===== src/rtl/udp_tx_arbiter.sv =====
// Two-channel round-robin front end for a UDP sender: validates each packet's byte count,
// latches the winner's descriptor, relays its payload words and enforces an inter-frame gap.
module udp_tx_arbiter #(
  parameter int IFG_CYCLES = 12,
  parameter int MAX_BYTES  = 1472
) (
  input  logic        eth_txc,
  input  logic        rst_n,
  input  logic        ch0_req,
  input  logic [15:0] ch0_byte_num,
  input  logic [47:0] ch0_dest_mac,
  input  logic [31:0] ch0_dest_ip,
  input  logic [15:0] ch0_dest_port,
  input  logic [31:0] ch0_data,
  output logic        ch0_grant,
  output logic        ch0_data_req,
  output logic        ch0_done,
  output logic        ch0_drop,
  input  logic        ch1_req,
  input  logic [15:0] ch1_byte_num,
  input  logic [47:0] ch1_dest_mac,
  input  logic [31:0] ch1_dest_ip,
  input  logic [15:0] ch1_dest_port,
  input  logic [31:0] ch1_data,
  output logic        ch1_grant,
  output logic        ch1_data_req,
  output logic        ch1_done,
  output logic        ch1_drop,
  output logic        tx_start,
  output logic [31:0] tx_data,
  output logic [15:0] tx_byte_num,
  output logic [47:0] dest_mac_addr,
  output logic [31:0] dest_ip_addr,
  output logic [15:0] dest_udp_port,
  input  logic        tx_req,
  input  logic        tx_pkg_done
);

  localparam logic [15:0] MAX_BYTES_W = 16'(MAX_BYTES);
  localparam int          GAP_W       = (IFG_CYCLES > 1) ? $clog2(IFG_CYCLES + 1) : 1;
  localparam logic [GAP_W-1:0] IFG_LOAD = GAP_W'(IFG_CYCLES);

  typedef enum logic [1:0] {IDLE, START, BUSY, GAP} state_t;

  state_t           state_reg;
  logic             rr_ptr_reg;
  logic [1:0]       grant_reg;
  logic [1:0]       done_reg;
  logic [1:0]       drop_reg;
  logic             tx_start_reg;
  logic [GAP_W-1:0] gap_cnt_reg;
  logic [15:0]      byte_num_reg;
  logic [47:0]      mac_reg;
  logic [31:0]      ip_reg;
  logic [15:0]      port_reg;

  logic [1:0]  avail;
  logic [1:0]  data_req_vec;
  logic        win_ch;
  logic        win_valid;
  logic [15:0] win_bytes;
  logic        win_legal;

  // A channel whose drop is pulsing this cycle is masked, so a requester that
  // reacts to the drop one edge late is not rejected twice.
  assign avail     = {ch1_req & ~drop_reg[1], ch0_req & ~drop_reg[0]};
  assign win_ch    = avail[rr_ptr_reg] ? rr_ptr_reg : ~rr_ptr_reg;
  assign win_valid = |avail;
  assign win_bytes = win_ch ? ch1_byte_num : ch0_byte_num;
  assign win_legal = (win_bytes != 16'd0) && (win_bytes <= MAX_BYTES_W);

  genvar gi;
  generate
    for (gi = 0; gi < 2; gi++) begin : g_ch
      assign data_req_vec[gi] = tx_req & grant_reg[gi];
    end
  endgenerate

  assign ch0_grant     = grant_reg[0];
  assign ch1_grant     = grant_reg[1];
  assign ch0_data_req  = data_req_vec[0];
  assign ch1_data_req  = data_req_vec[1];
  assign ch0_done      = done_reg[0];
  assign ch1_done      = done_reg[1];
  assign ch0_drop      = drop_reg[0];
  assign ch1_drop      = drop_reg[1];
  assign tx_start      = tx_start_reg;
  assign tx_byte_num   = byte_num_reg;
  assign dest_mac_addr = mac_reg;
  assign dest_ip_addr  = ip_reg;
  assign dest_udp_port = port_reg;
  assign tx_data       = grant_reg[0] ? ch0_data :
                         grant_reg[1] ? ch1_data : 32'd0;

  always_ff @(posedge eth_txc or negedge rst_n) begin
    if (!rst_n) begin
      state_reg    <= IDLE;
      rr_ptr_reg   <= 1'b0;
      grant_reg    <= 2'b00;
      done_reg     <= 2'b00;
      drop_reg     <= 2'b00;
      tx_start_reg <= 1'b0;
      gap_cnt_reg  <= '0;
      byte_num_reg <= 16'd0;
      mac_reg      <= 48'd0;
      ip_reg       <= 32'd0;
      port_reg     <= 16'd0;
    end else begin
      tx_start_reg <= 1'b0;
      done_reg     <= 2'b00;
      drop_reg     <= 2'b00;
      case (state_reg)
        IDLE: begin
          if (win_valid) begin
            if (win_legal) begin
              byte_num_reg      <= win_bytes;
              mac_reg           <= win_ch ? ch1_dest_mac  : ch0_dest_mac;
              ip_reg            <= win_ch ? ch1_dest_ip   : ch0_dest_ip;
              port_reg          <= win_ch ? ch1_dest_port : ch0_dest_port;
              grant_reg[win_ch] <= 1'b1;
              state_reg         <= START;
            end else begin
              drop_reg[win_ch] <= 1'b1;
              rr_ptr_reg       <= ~win_ch;
            end
          end
        end
        START: begin
          tx_start_reg <= 1'b1;
          state_reg    <= BUSY;
        end
        BUSY: begin
          if (tx_pkg_done) begin
            done_reg    <= grant_reg;
            rr_ptr_reg  <= ~grant_reg[1];
            grant_reg   <= 2'b00;
            gap_cnt_reg <= IFG_LOAD;
            state_reg   <= GAP;
          end
        end
        GAP: begin
          if (gap_cnt_reg == '0) begin
            state_reg <= IDLE;
          end else begin
            gap_cnt_reg <= gap_cnt_reg - 1'b1;
          end
        end
        default: state_reg <= IDLE;
      endcase
    end
  end

endmodule


===== config.mk =====
export PLATFORM = asap7
export DESIGN_NAME = udp_tx_arbiter
export DESIGN_NICKNAME = d
export VERILOG_FILES = /design/src/rtl/udp_tx_arbiter.sv
export SDC_FILE = /design/constraint.sdc
export NUM_CORES = 1
export LEC_CHECK = 0
export BUFFER_PORTS_ARGS = -buffer_cell BUFx4_ASAP7_75t_R
export CAP_MARGIN = 20
export CORE_MARGIN = 1
export CORE_UTILIZATION = 43
export CORNER = TC
export CTS_CLUSTER_DIAMETER = 8
export DETAILED_ROUTE_END_ITERATION = 16
export GPL_TIMING_DRIVEN = 1
export PLACE_DENSITY = 0.79
export SYNTH_ARGS = -nofsm -noshare
export SYNTH_HDL_FRONTEND = slang
export SYNTH_SLANG_ARGS = --single-unit

===== constraint.sdc =====
# times in ps, capacitances in fF
create_clock -name eth_txc -period 355 [get_ports eth_txc]
set_input_delay 35.5 -clock eth_txc [delete_from_list [all_inputs] [get_ports eth_txc]]
set_output_delay 35.5 -clock eth_txc [all_outputs]
set_load 5 [all_outputs]

==> impl_summary.md, run 1 <==
Status
The flow ran to the end, but the final reports show violations. The final reports fail on slew limit, setup timing.

STA
The final setup violation count is 105. Setup repair after global routing could not meet its margin everywhere. In the post-route analysis, the smallest setup slack over all paths is -23.81 ps. The post-route clock skew is 4.714 ps.

The worst slew slack as a fraction of its limit is -2.287%. After layout, the worst path uses 106.7% of the clock period. The transition at the pin with the smallest max-transition slack is 327.3 ps.

The number of hold violations in the final report came to 0. The routed design could run at a clock period as short as 378.8 ps. The upper clock frequency limit is 2640 MHz. The number of slew-limit violations in the final report came to 21.

Clocking
The buffer type at the clock tree root is BUFx4_ASAP7_75t_R. Clock-pin slew was measured on the worst setup and hold paths at 16 ps. The clock passes through at most 2 buffers.

The clock tree from TritonCTS is built. The clock reaches the later pin of the worst-skew pair after 83 ps. CTS built an H-tree with a depth of 4.

The number of clock buffers inserted by TritonCTS is 17. The tree built by TritonCTS fans out to 126 sinks.

Layout
The register with the most flip-flops in the layout has 48 of them. The repair_antennas step left the layout with diodes totalling 0. From synthesis to final layout, the design area changed by 59.16%. The number of standard cells in the layout, taps in and fillers out is 1655. In the layout the commonest cells are BUFx4_ASAP7_75t_R, DFFASRHQNx1_ASAP7_75t_R, TIEHIx1_ASAP7_75t_R. Leaving out fill and tap cells, the most frequent cell in the layout is BUFx4_ASAP7_75t_R. The share of cells above drive strength 1 is 50.29%. At the end of the flow the core is filled with cells to 69.42%. In the final design database the tool counted 1818 nets. Fill cells in the final layout number 1348.

Routing
The routed via count divided by cell count is 6.488. The detail route stage leaves a number of antenna-violating nets equal to 0. The routed length per instance is 2.136 um. For this run, design rule violations remaining after detail routing come to 0. The pre-antenna-repair detailed-routing pass consisted of 4 iterations. The routed layout has 10740 vias. The number of violations reported at the end of detailed-routing iteration 0 is 298.

The total wire length after detailed routing is 3.535 mm.

Power and ir drop
Power spread over the standard cell area amounts to 17560 nW/um^2. IR analysis of the VDD net gives a maximum drop of 8284 uV. For this design the static power due to leakage is 175.2 nW.

Placed design
The final weighted congestion of routability-driven global placement is 0.6126. In this run, placement finished with an instance count of 1508. After legalization and detailed placement, the total HPWL measured 2.590 mm. Timing analysis after detailed placement gives a worst setup slack of -4.061 ps. The number of I/O port buffers is 446.

Worst setup path
Data on the critical path arrives at its endpoint at 443 ps. The worst setup path is captured at a flip-flop. Together, buffers and inverters on the worst path number 2. The critical path goes through BUFx3 -> OR2x6 -> NAND2x1 -> BUFx8 -> AO21x1 -> OA21x2.

The start-to-end type of the worst setup path is reg2reg. On the worst path, the slowest cell contributes a delay of 82 ps. The largest fanout on the critical path is 108. Data on the critical path is required at its endpoint by 419 ps. Broken down by cell family, the worst path's largest delay share belongs to flip-flops. On the critical path, the stage with the largest delay is an instance of DFFASRHQNx1_ASAP7_75t_R.

The startpoint type of the worst setup path is a flip-flop.

GRT
The first global-routing pass estimated 5.130 mm of wire. Entering global routing, the biggest net connects 127 pins. The overall track demand over capacity in global routing is 12.33%.

The remaining global-route overflow is 0. The via count of the first global-routing pass is 9927.

Synth
In this run the cell area of the synthesized design comes to 111.8 sq um. In the synthesized netlist the async set-or-reset flop fraction comes to 100.0%. In the synthesized netlist the dominant register cell turns out to be DFFASRHQNx1_ASAP7_75t_R.

The sequential fraction of the synthesis area is 42.72%. In this run, distinct cell masters in the synthesized netlist total 30. The synthesized design contains 126 register bits. Synthesis produced 861 cells. The average size of a mapped cell is 0.1299 sq um. For this run, the number of Yosys warnings is 1.

Floorplan
The core region is 256.3 sq um. The vertical die dimension is 18.13 um. The area enclosed by the die boundary is 328.5 sq um.

The site row count is 59. In this run the horizontal extent of the chip is 18.13 um. The effective utilization at floorplan is 43.62%. For this design the top-level I/O count stands at 447.

Job
Max-cap violations in this run came to 0.

Min path
The path class of the tightest hold or removal check is in2async.
final timing paths:
path                                          start                             to  slack (ps)  depth (start not counted)
min in group eth_txc                ch1_dest_mac[2]   dest_mac_addr[2]$_DFFE_PN0P_           6                          3
max in group asynchronous                     rst_n  dest_udp_port[13]$_DFFE_PN0P_         235                          4
hold / removal                                rst_n  dest_mac_addr[47]$_DFFE_PN0P_         0.9                          4
setup reg to reg             rr_ptr_reg$_DFFE_PN0P_   dest_ip_addr[13]$_DFFE_PN0P_         -24                          6
hold reg to reg            grant_reg[1]$_DFFE_PN0P_       grant_reg[1]$_DFFE_PN0P_          62                          1
setup / recovery             rr_ptr_reg$_DFFE_PN0P_   dest_ip_addr[13]$_DFFE_PN0P_         -24                          6
metal layers:
metal / routed length, um / GRT usage, %
M7: 0 / 0
M6: 0 / 0
M5: 247 / 5.707
M4: 565 / 6.588
M3: 1624 / 23.48
M2: 1098 / 25.45
cell usage after synthesis, types with 4 or more instances:
cell	instances	share of area, %
NOR2x1_ASAP7_75t_R	4	0.31
INVx1_ASAP7_75t_R	126	4.9
BUFx3_ASAP7_75t_R	14	1.1
AO22x1_ASAP7_75t_R	32	3.8
BUFx12f_ASAP7_75t_R	11	2.6
AND3x1_ASAP7_75t_R	110	8.6
AO21x1_ASAP7_75t_R	115	9.0
NAND2x1_ASAP7_75t_R	116	9.1
OA21x2_ASAP7_75t_R	110	10
DFFASRHQNx1_ASAP7_75t_R	126	43
OR3x1_ASAP7_75t_R	8	0.63
BUFx2_ASAP7_75t_R	40	2.6
AND2x2_ASAP7_75t_R	18	1.4
OR4x1_ASAP7_75t_R	6	0.55
timing repair:
action	in CTS	in global routing
setup endpoints to repair	66	107
gates cloned	0	6
hold endpoints to repair	141	37
setup buffers	4	4
pin swaps	1	6
gates resized for setup	2	37
hold buffers	64	37
worst reg2reg max path, stage by stage (launching register included):
cell,delay [ps]
DFFASRHQNx1_ASAP7_75t_R,82
BUFx3_ASAP7_75t_R,31
OR2x6_ASAP7_75t_R,29
NAND2x1_ASAP7_75t_R,16
BUFx8_ASAP7_75t_R,44
AO21x1_ASAP7_75t_R,135
OA21x2_ASAP7_75t_R,22
report_power, final:
part           internal, mW  switching (mW)  total (mW)
Sequential            0.709           0.153       0.862
Clock                 0.250           0.187       0.436
Combinational         0.918           0.908        1.83
Total                  1.88            1.25        3.12
stage by stage:
step,TNS (ps),hold WS (ps),cell area (sq um),power (mW)
finish,-1424,0.9114,178.0,3.124
global route,-1747,-0.1210,178.0,3.216
CTS,-230.8,0.01770,172.1,3.095
detailed placement,-36.87,62.46,161.9,2.639
global placement,0,61.55,161.9,2.627
floorplan,0,14.34,117.3,2.079
cells by family after synthesis:
logic type      Yosys count  share of synthesized area (%)
compound gates          267                          23.89
xor+xnor                  1                         0.1434
buf+inv                 192                          11.34
flops                   126                          42.72
other cells               1                        0.03912
simple gates            274                          21.87
final cells by class:
| cell class | instances | area (sq um) | share of cell area (%) |
|---|---|---|---|
| tie | 126 | 5.511 | 3.097 |
| inverter | 126 | 5.526 | 3.105 |
| timing repair buffer | 585 | 58.26 | 32.74 |
| clock inverter | 11 | 0.9769 | 0.5489 |
| sequential | 126 | 47.76 | 26.84 |
| clock buffer | 21 | 4.053 | 2.278 |
| multi-input combinational | 542 | 52.43 | 29.46 |
| tap | 118 | 3.441 | 1.933 |
No activity file was read; power rests on OpenSTA's default activity.
==> run 2: changes to the inputs <==
Settings changed: CORE_ASPECT_RATIO set to 0.5, CORE_UTILIZATION 43 to 48, PLACE_DENSITY 0.79 to 0.83.
Clock period 355 ps to 380 ps, I/O delays scaled along.
==> run 2 against run 1 <==
  * The flow now finishes without violations
  * Critical path type unchanged
  * Largest power group unchanged
  * Critical endpoint is now dest_mac_addr[13]$_DFFE_PN0P_
  * First-iteration DRC count decreased by 6.7%
  * Core utilization up 5.3 points
  * Largest cell class is now multi-input combinational cells
  * Clock-buffer cell count grew 5
==> impl_summary.md, run 2 (same netlist as run 1, synthesis figures left out) <==
Placed design
The final weighted congestion of routability-driven global placement is 0.6357 (was 0.6126). The detailed placer's ending HPWL is 2.777 mm (was 2.590 mm). The number of placed instances, taps included is 1469 (was 1508). The number of I/O port buffers came to 446 (unchanged).

STA
The transition at the pin with the smallest max-transition slack is 177.6 ps (was 327.3 ps). The time the final worst path needs with I/O delays and setup was 371.1 ps (was 378.8 ps). The post-route clock skew is 6.799 ps (was 4.714 ps). The number of slew-limit violations in the final report is 0 (was 21). The portion of the clock cycle consumed by the worst path in the final layout is 97.66% (was 106.7%). The final setup violation count is 0 (was 105).

The number of hold violations in the final report is 0 (unchanged). The upper clock frequency limit is 2695 MHz (was 2640 MHz). The worst slew slack as a fraction of its limit is 44.49% (was -2.287%).

Job
The number of max-cap violations came to 0 (unchanged).

Floorplan
The horizontal die dimension was 23.58 um (was 18.13 um). The standard cell core area came to 226.9 sq um (was 256.3 sq um). The vertical die dimension came to 12.79 um (was 18.13 um).

The number of top-level pins is 447 (unchanged). The site row count is 39 (was 59). The effective utilization at floorplan is 49.28% (was 43.62%). The area enclosed by the die boundary is 301.7 sq um (was 328.5 sq um).

Worst setup path
The signal arrival time at the worst endpoint was 426 ps (was 443 ps). The number of cells on the worst reg-to-reg path is 8 (was 6). The end of the worst register-to-register path is dest_mac_addr[13]$_DFFE_PN0P_ (was dest_ip_addr[13]$_DFFE_PN0P_).

The end point of the critical path is dest_mac_addr[13]$_DFFE_PN0P_ (was dest_ip_addr[13]$_DFFE_PN0P_). The startpoint type of the worst setup path is a flip-flop (unchanged). The launch point of the worst reg-to-reg path is drop_reg[1]$_DFF_PN0_ (was rr_ptr_reg$_DFFE_PN0P_). The first element of the critical path is drop_reg[1]$_DFF_PN0_ (was rr_ptr_reg$_DFFE_PN0P_). The start-to-end type of the worst setup path is reg2reg (unchanged).

The data required time of the worst path came to 435 ps (was 419 ps). The reg-to-reg setup timing slack is 9 ps (was -24 ps). The largest fanout on the critical path is 73 (was 108). The category of the worst setup path capture point was a flip-flop (unchanged).

Layout
The number of standard cells in the layout, taps in and fillers out came to 1508 (was 1655). The number of filler instances in the final layout was 1145 (was 1348). The share of cells above drive strength 1 is 45.94% (was 50.29%). The final net count is 1711 (was 1818). The leading cell type in the layout, fill and taps excluded is BUFx4_ASAP7_75t_R (unchanged).

The area added between synthesis and finish is 51.53% (was 59.16%). The number of inserted diodes is 0 (unchanged). Commonest cells after routing, fill and taps aside: BUFx4_ASAP7_75t_R, INVx1_ASAP7_75t_R, DFFASRHQNx1_ASAP7_75t_R, TIEHIx1_ASAP7_75t_R, AO21x1_ASAP7_75t_R (was BUFx4_ASAP7_75t_R, DFFASRHQNx1_ASAP7_75t_R, TIEHIx1_ASAP7_75t_R).

The flip-flop count of the largest register, all copies and words added is 48 (unchanged).

GRT
The wire length of the first global-routing pass is 5.205 mm (was 5.130 mm). The remaining global-route overflow was 0 (unchanged). The via count of the first global-routing pass is 10040 (was 9927). The overall track demand over capacity in global routing is 13.68% (was 12.33%). The pin count of the biggest net entering global routing is 109 (was 127).

Clocking
The buffer levels on the longest clock path is 2 (unchanged). The number of sinks on the clock net is 126 (unchanged). The clock transition time at the flip-flop clock pins of the worst setup and hold paths is 12 ps (was 16 ps). The buffer type at the clock tree root was BUFx8_ASAP7_75t_R (was BUFx4_ASAP7_75t_R). The number of clock buffers inserted by TritonCTS is 17 (unchanged). The clock tree from TritonCTS is built (unchanged). The worst-skew pair later-pin latency came to 78 ps (was 83 ps). The number of levels in the clock H-tree was 4 (unchanged).

Routing
The count of nets left with antenna violations after detail routing is 0 (unchanged). The total wire length after detailed routing is 3.477 mm (was 3.535 mm). The detailed-route DRC error count is 0 (unchanged). The number of violations reported at the end of detailed-routing iteration 0 is 278 (was 298). The routed via count divided by cell count is 6.924 (was 6.488).

The count of vias placed by the detailed router was 10440 (was 10740). The detailed-router iteration count before antenna repair is 4 (unchanged). The routed length per instance is 2.306 um (was 2.136 um).

Status
Status: completed (was finished with violations).

Min path
The type of the tightest min-delay check is in2reg (was in2async).

Power and ir drop
The total leakage power is 165.7 nW (was 175.2 nW). The maximum resistive drop on vdd is 9730 uV (was 8284 uV). The power density over the cells is 18060 nW/um^2 (was 17560 nW/um^2). The sum of internal, switching and leakage power is 3.060 mW (was 3.124 mW).
run 2: per-stage QoR:
stage	instance area, sq um	setup WS [ps]	util [%]	hold WS, ps	setup TNS (ps)
after floorplan	117.3	38.30	-	16.84	0
after global placement	160.6	22.24	70.79	61.62	0
after detailed placement	160.6	12.58	70.79	63.02	0
after CTS	168.4	8.414	74.23	6.969	0
after global routing	169.4	-0.9782	74.68	6.967	-1.873
final	169.4	8.899	74.68	9.218	0
run 2: layout make-up:
cell class | count | area [sq um] | area share, %
Timing Repair Buffer | 478 | 49.02 | 28.93
Tie cell | 126 | 5.511 | 3.253
Inverter | 126 | 5.511 | 3.253
Clock buffer | 26 | 7.028 | 4.148
Sequential cell | 126 | 47.76 | 28.19
Clock inverter | 6 | 0.4811 | 0.2840
Tap cell | 78 | 2.274 | 1.342
Multi-Input combinational cell | 542 | 51.85 | 30.60
run 2: power by group:
part,switching [mW],leakage (nW),internal [mW],total [mW]
combinational,0.849,129,0.829,1.68
sequential,0.140,24.7,0.663,0.803
clock,0.186,11.5,0.392,0.578
total,1.18,166,1.88,3.06
run 2: how the worst min path moves through the flow:
stage                        startpoint                       endpoint  slack (ps)  depth (start not counted)
2_1_floorplan                     rst_n    dest_ip_addr[0]$_DFFE_PN0P_          17                          0
3_3_place_gp   grant_reg[1]$_DFFE_PN0P_       grant_reg[1]$_DFFE_PN0P_          62                          1
3_5_place_dp   grant_reg[1]$_DFFE_PN0P_       grant_reg[1]$_DFFE_PN0P_          63                          1
4_1_cts               ch1_dest_port[13]  dest_udp_port[13]$_DFFE_PN0P_           7                          3
5_1_grt                ch1_dest_port[7]   dest_udp_port[7]$_DFFE_PN0P_           7                          3
6_report              ch1_dest_port[13]  dest_udp_port[13]$_DFFE_PN0P_           9                          3
run 2: worst max-delay path, cell delays in order (launching register included):
cell                     delay (ps)
DFFASRHQNx1_ASAP7_75t_R          72
NAND2x2_ASAP7_75t_R              20
NOR2x1_ASAP7_75t_R               17
OR5x1_ASAP7_75t_R                55
AND4x1_ASAP7_75t_R               23
OR4x2_ASAP7_75t_R                52
BUFx24_ASAP7_75t_R               41
NAND2x1_ASAP7_75t_R              23
OA21x2_ASAP7_75t_R               24
run 2: repair_timing:
item	in CTS	in global routing
hold buffers	4	0
setup buffers	0	3
gates resized for setup	0	12
hold endpoints to repair	52	0
endpoints found under the setup margin	0	49
run 2: per-layer routing:
metal	GRT usage [%]	up-vias	wire length, um
M1	-	3843	-
M2	26.02	5339	1016
M3	27.34	910	1671
M4	7.074	343	458
M5	7.291	4	328
M6	0	2	0
M7	0	-	1
==> run 3: changes to the inputs <==
Settings changed: CORE_UTILIZATION 48 to 43, PLACE_DENSITY 0.83 to 0.79.
Clock period 380 ps to 340 ps, I/O delays scaled along.
==> run 3 against run 2 <==
  * The run now ends with setup timing unresolved
  * Worst setup slack lost 33 ps
  * Combinational power grew 14%
  * Sequential power grew 14%
  * Sequential share of layout area shrank 1.0 points
  * Global-route usage shrank 1.7 points
  * Largest power group unchanged
==> impl_summary.md, run 3 (same netlist as run 1, synthesis figures left out) <==
Floorplan
The area enclosed by the die boundary is 332.4 sq um (was 301.7 sq um). The number of top-level pins was 447 (unchanged). The vertical die dimension is 13.40 um (was 12.79 um). The site row count is 41 (was 39). The horizontal die dimension came to 24.80 um (was 23.58 um). The standard cell core area is 251.7 sq um (was 226.9 sq um).

The effective utilization at floorplan is 44.43% (was 49.28%).

Routing
The routed length on M4 came to 361 um (was 458 um). The sum of routed wire segments on M2 is 1.015 mm (was 1.016 mm). The routed length per instance came to 2.244 um (was 2.306 um). The count of vias placed by the detailed router was 10540 (was 10440). The total wire length after detailed routing was 3.452 mm (was 3.477 mm). The number of violations reported at the end of detailed-routing iteration 0 is 235 (was 278). The routed via count divided by cell count was 6.853 (was 6.924).

The detailed-route DRC error count was 0 (unchanged). The detailed-router iteration count before antenna repair is 4 (unchanged). The M3 routed wirelength is 1.653 mm (was 1.671 mm). The count of nets left with antenna violations after detail routing was 0 (unchanged).

Placed design
The detailed placer's ending HPWL is 2.658 mm (was 2.777 mm). The number of I/O port buffers is 446 (unchanged). The worst setup slack after placement is -21.56 ps (was 12.58 ps). The standard cell area after detailed placement is 161.7 sq um (was 160.6 sq um).

The final weighted congestion of routability-driven global placement is 0.6004 (was 0.6357).

GRT
The via count of the first global-routing pass is 10160 (was 10040). The remaining global-route overflow is 0 (unchanged). The overall track demand over capacity in global routing is 11.96% (was 13.68%). The wire length of the first global-routing pass is 5.060 mm (was 5.205 mm). The pin count of the biggest net entering global routing is 106 (was 109).

STA
The number of hold violations in the final report is 0 (unchanged). The final setup violation count is 107 (was 0). The worst slew slack as a fraction of its limit is 28.07% (was 44.49%).

The upper clock frequency limit was 2746 MHz (was 2695 MHz). The worst hold slack across all endpoints is 5.331 ps (was 9.218 ps). The post-route clock skew is 6.560 ps (was 6.799 ps).

The final-layout setup total negative slack is -2060 ps (was 0 ps). The worst-case setup margin in the final layout is -24.19 ps (was 8.899 ps). The transition at the pin with the smallest max-transition slack is 230.2 ps (was 177.6 ps). The number of slew-limit violations in the final report is 0 (unchanged).

The time the final worst path needs with I/O delays and setup is 364.2 ps (was 371.1 ps). The portion of the clock cycle consumed by the worst path in the final layout is 107.1% (was 97.66%). Setup repair after global routing could not meet its margin everywhere.

Layout
The cell area after layout is 175.9 sq um (was 169.4 sq um). The number of inserted diodes came to 0 (unchanged). The number of filler instances in the final layout is 1289 (was 1145).

The final core utilization is 69.88% (was 74.68%). Commonest cells after routing, fill and taps aside: BUFx4_ASAP7_75t_R, INVx1_ASAP7_75t_R, DFFASRHQNx1_ASAP7_75t_R, TIEHIx1_ASAP7_75t_R, AO21x1_ASAP7_75t_R (unchanged). The share of cells above drive strength 1 is 49.04% (was 45.94%). The area added between synthesis and finish is 57.28% (was 51.53%). The leading cell type in the layout, fill and taps excluded is BUFx4_ASAP7_75t_R (unchanged). The flip-flop count of the largest register, all copies and words added was 48 (unchanged).

The final net count is 1743 (was 1711).

Worst setup path
The startpoint type of the worst setup path is a flip-flop (unchanged). The signal arrival time at the worst endpoint is 419 ps (was 426 ps). The category of the worst setup path capture point was a flip-flop (unchanged). The data required time of the worst path was 395 ps (was 435 ps).

The largest fanout on the critical path is 13 (was 73). The start-to-end type of the worst setup path is reg2reg (unchanged).

Clocking
The number of levels in the clock H-tree is 4 (unchanged). The worst-skew pair later-pin latency is 79 ps (was 78 ps). The buffer type at the clock tree root is BUFx8_ASAP7_75t_R (unchanged). The buffer levels on the longest clock path is 2 (unchanged).

The clock transition time at the flip-flop clock pins of the worst setup and hold paths is 11 ps (was 12 ps). The clock tree from TritonCTS is built (unchanged). The number of clock buffers inserted by TritonCTS came to 17 (unchanged). The number of sinks on the clock net came to 126 (unchanged).

Status
Status: finished with violations (was completed). The final reports fail on setup timing.

Power and ir drop
The total leakage power is 181.0 nW (was 165.7 nW). The power density over the cells was 19450 nW/um^2 (was 18060 nW/um^2). The maximum resistive drop on vdd is 7863 uV (was 9730 uV).

Min path
The type of the tightest min-delay check is in2reg (unchanged).

Job
The number of max-cap violations was 0 (unchanged).
run 3: metal layers:
layer / GRT usage [%] / vias to the layer above
M4: 4.746 / 410
M5: 8.917 / 4
M6: 0 / 4
M2: 21.99 / 5362
M3: 23.81 / 859
M7: 0 / -
M1: - / 3901
run 3: area by class of cell:
class | count | area [sq um] | share of cell area (%)
Inverter | 126 | 5.511 | 3.134
Sequential cell | 126 | 47.76 | 27.16
Multi-Input combinational cell | 542 | 53.71 | 30.54
Tie cell | 126 | 5.511 | 3.134
Clock buffer | 26 | 6.736 | 3.830
Tap cell | 82 | 2.391 | 1.360
Timing Repair Buffer | 510 | 54.24 | 30.84
run 3: worst paths after layout:
check	start	to	slack, ps	cells past startpoint
worst max register to register	rr_ptr_reg$_DFFE_PN0P_	dest_ip_addr[24]$_DFFE_PN0P_	-24	9
worst min-delay path	ch1_dest_port[8]	dest_udp_port[8]$_DFFE_PN0P_	5	3
worst min register to register	grant_reg[1]$_DFFE_PN0P_	grant_reg[1]$_DFFE_PN0P_	61	1
max in group asynchronous	rst_n	tx_byte_num[14]$_DFFE_PN0P_	205	4
worst max-delay path	rr_ptr_reg$_DFFE_PN0P_	dest_ip_addr[24]$_DFFE_PN0P_	-24	9
min in group asynchronous	rst_n	dest_ip_addr[24]$_DFFE_PN0P_	12	3
run 3: worst max-delay path, stage by stage, from the launching register on:
cell and delay, ps:
DFFASRHQNx1_ASAP7_75t_R 75, BUFx3_ASAP7_75t_R 29, NOR2x2_ASAP7_75t_R 13, OR5x1_ASAP7_75t_R 47
AND4x1_ASAP7_75t_R 22, OR4x2_ASAP7_75t_R 57, BUFx6f_ASAP7_75t_R 33, BUFx12f_ASAP7_75t_R 26
NAND2x1_ASAP7_75t_R 13, OA21x2_ASAP7_75t_R 24
run 3: repair_timing:
action                                  in CTS  in global routing
pin swaps                                    2                  6
endpoints found under the setup margin      99                111
resized for setup                           20                 59
setup buffers                                6                  9
cloned                                       0                 12
hold buffers                                 3                  1
hold endpoints to repair                    58                  1
run 3: power by group:
part / leakage [nW] / internal (mW) / switching (mW) / total (mW)
clock network: 10.4 / 0.409 / 0.187 / 0.596
logic: 146 / 0.965 / 0.944 / 1.91
registers: 24.7 / 0.741 / 0.174 / 0.915
total: 181 / 2.12 / 1.30 / 3.42
run 3: metrics by stage:
stage | cells | power, mW
global route | 1538 | 3.518
global placement | 1482 | 2.744
floorplan | 986 | 2.171
detailed placement | 1482 | 2.763
finish | 1538 | 3.421
CTS | 1517 | 3.378
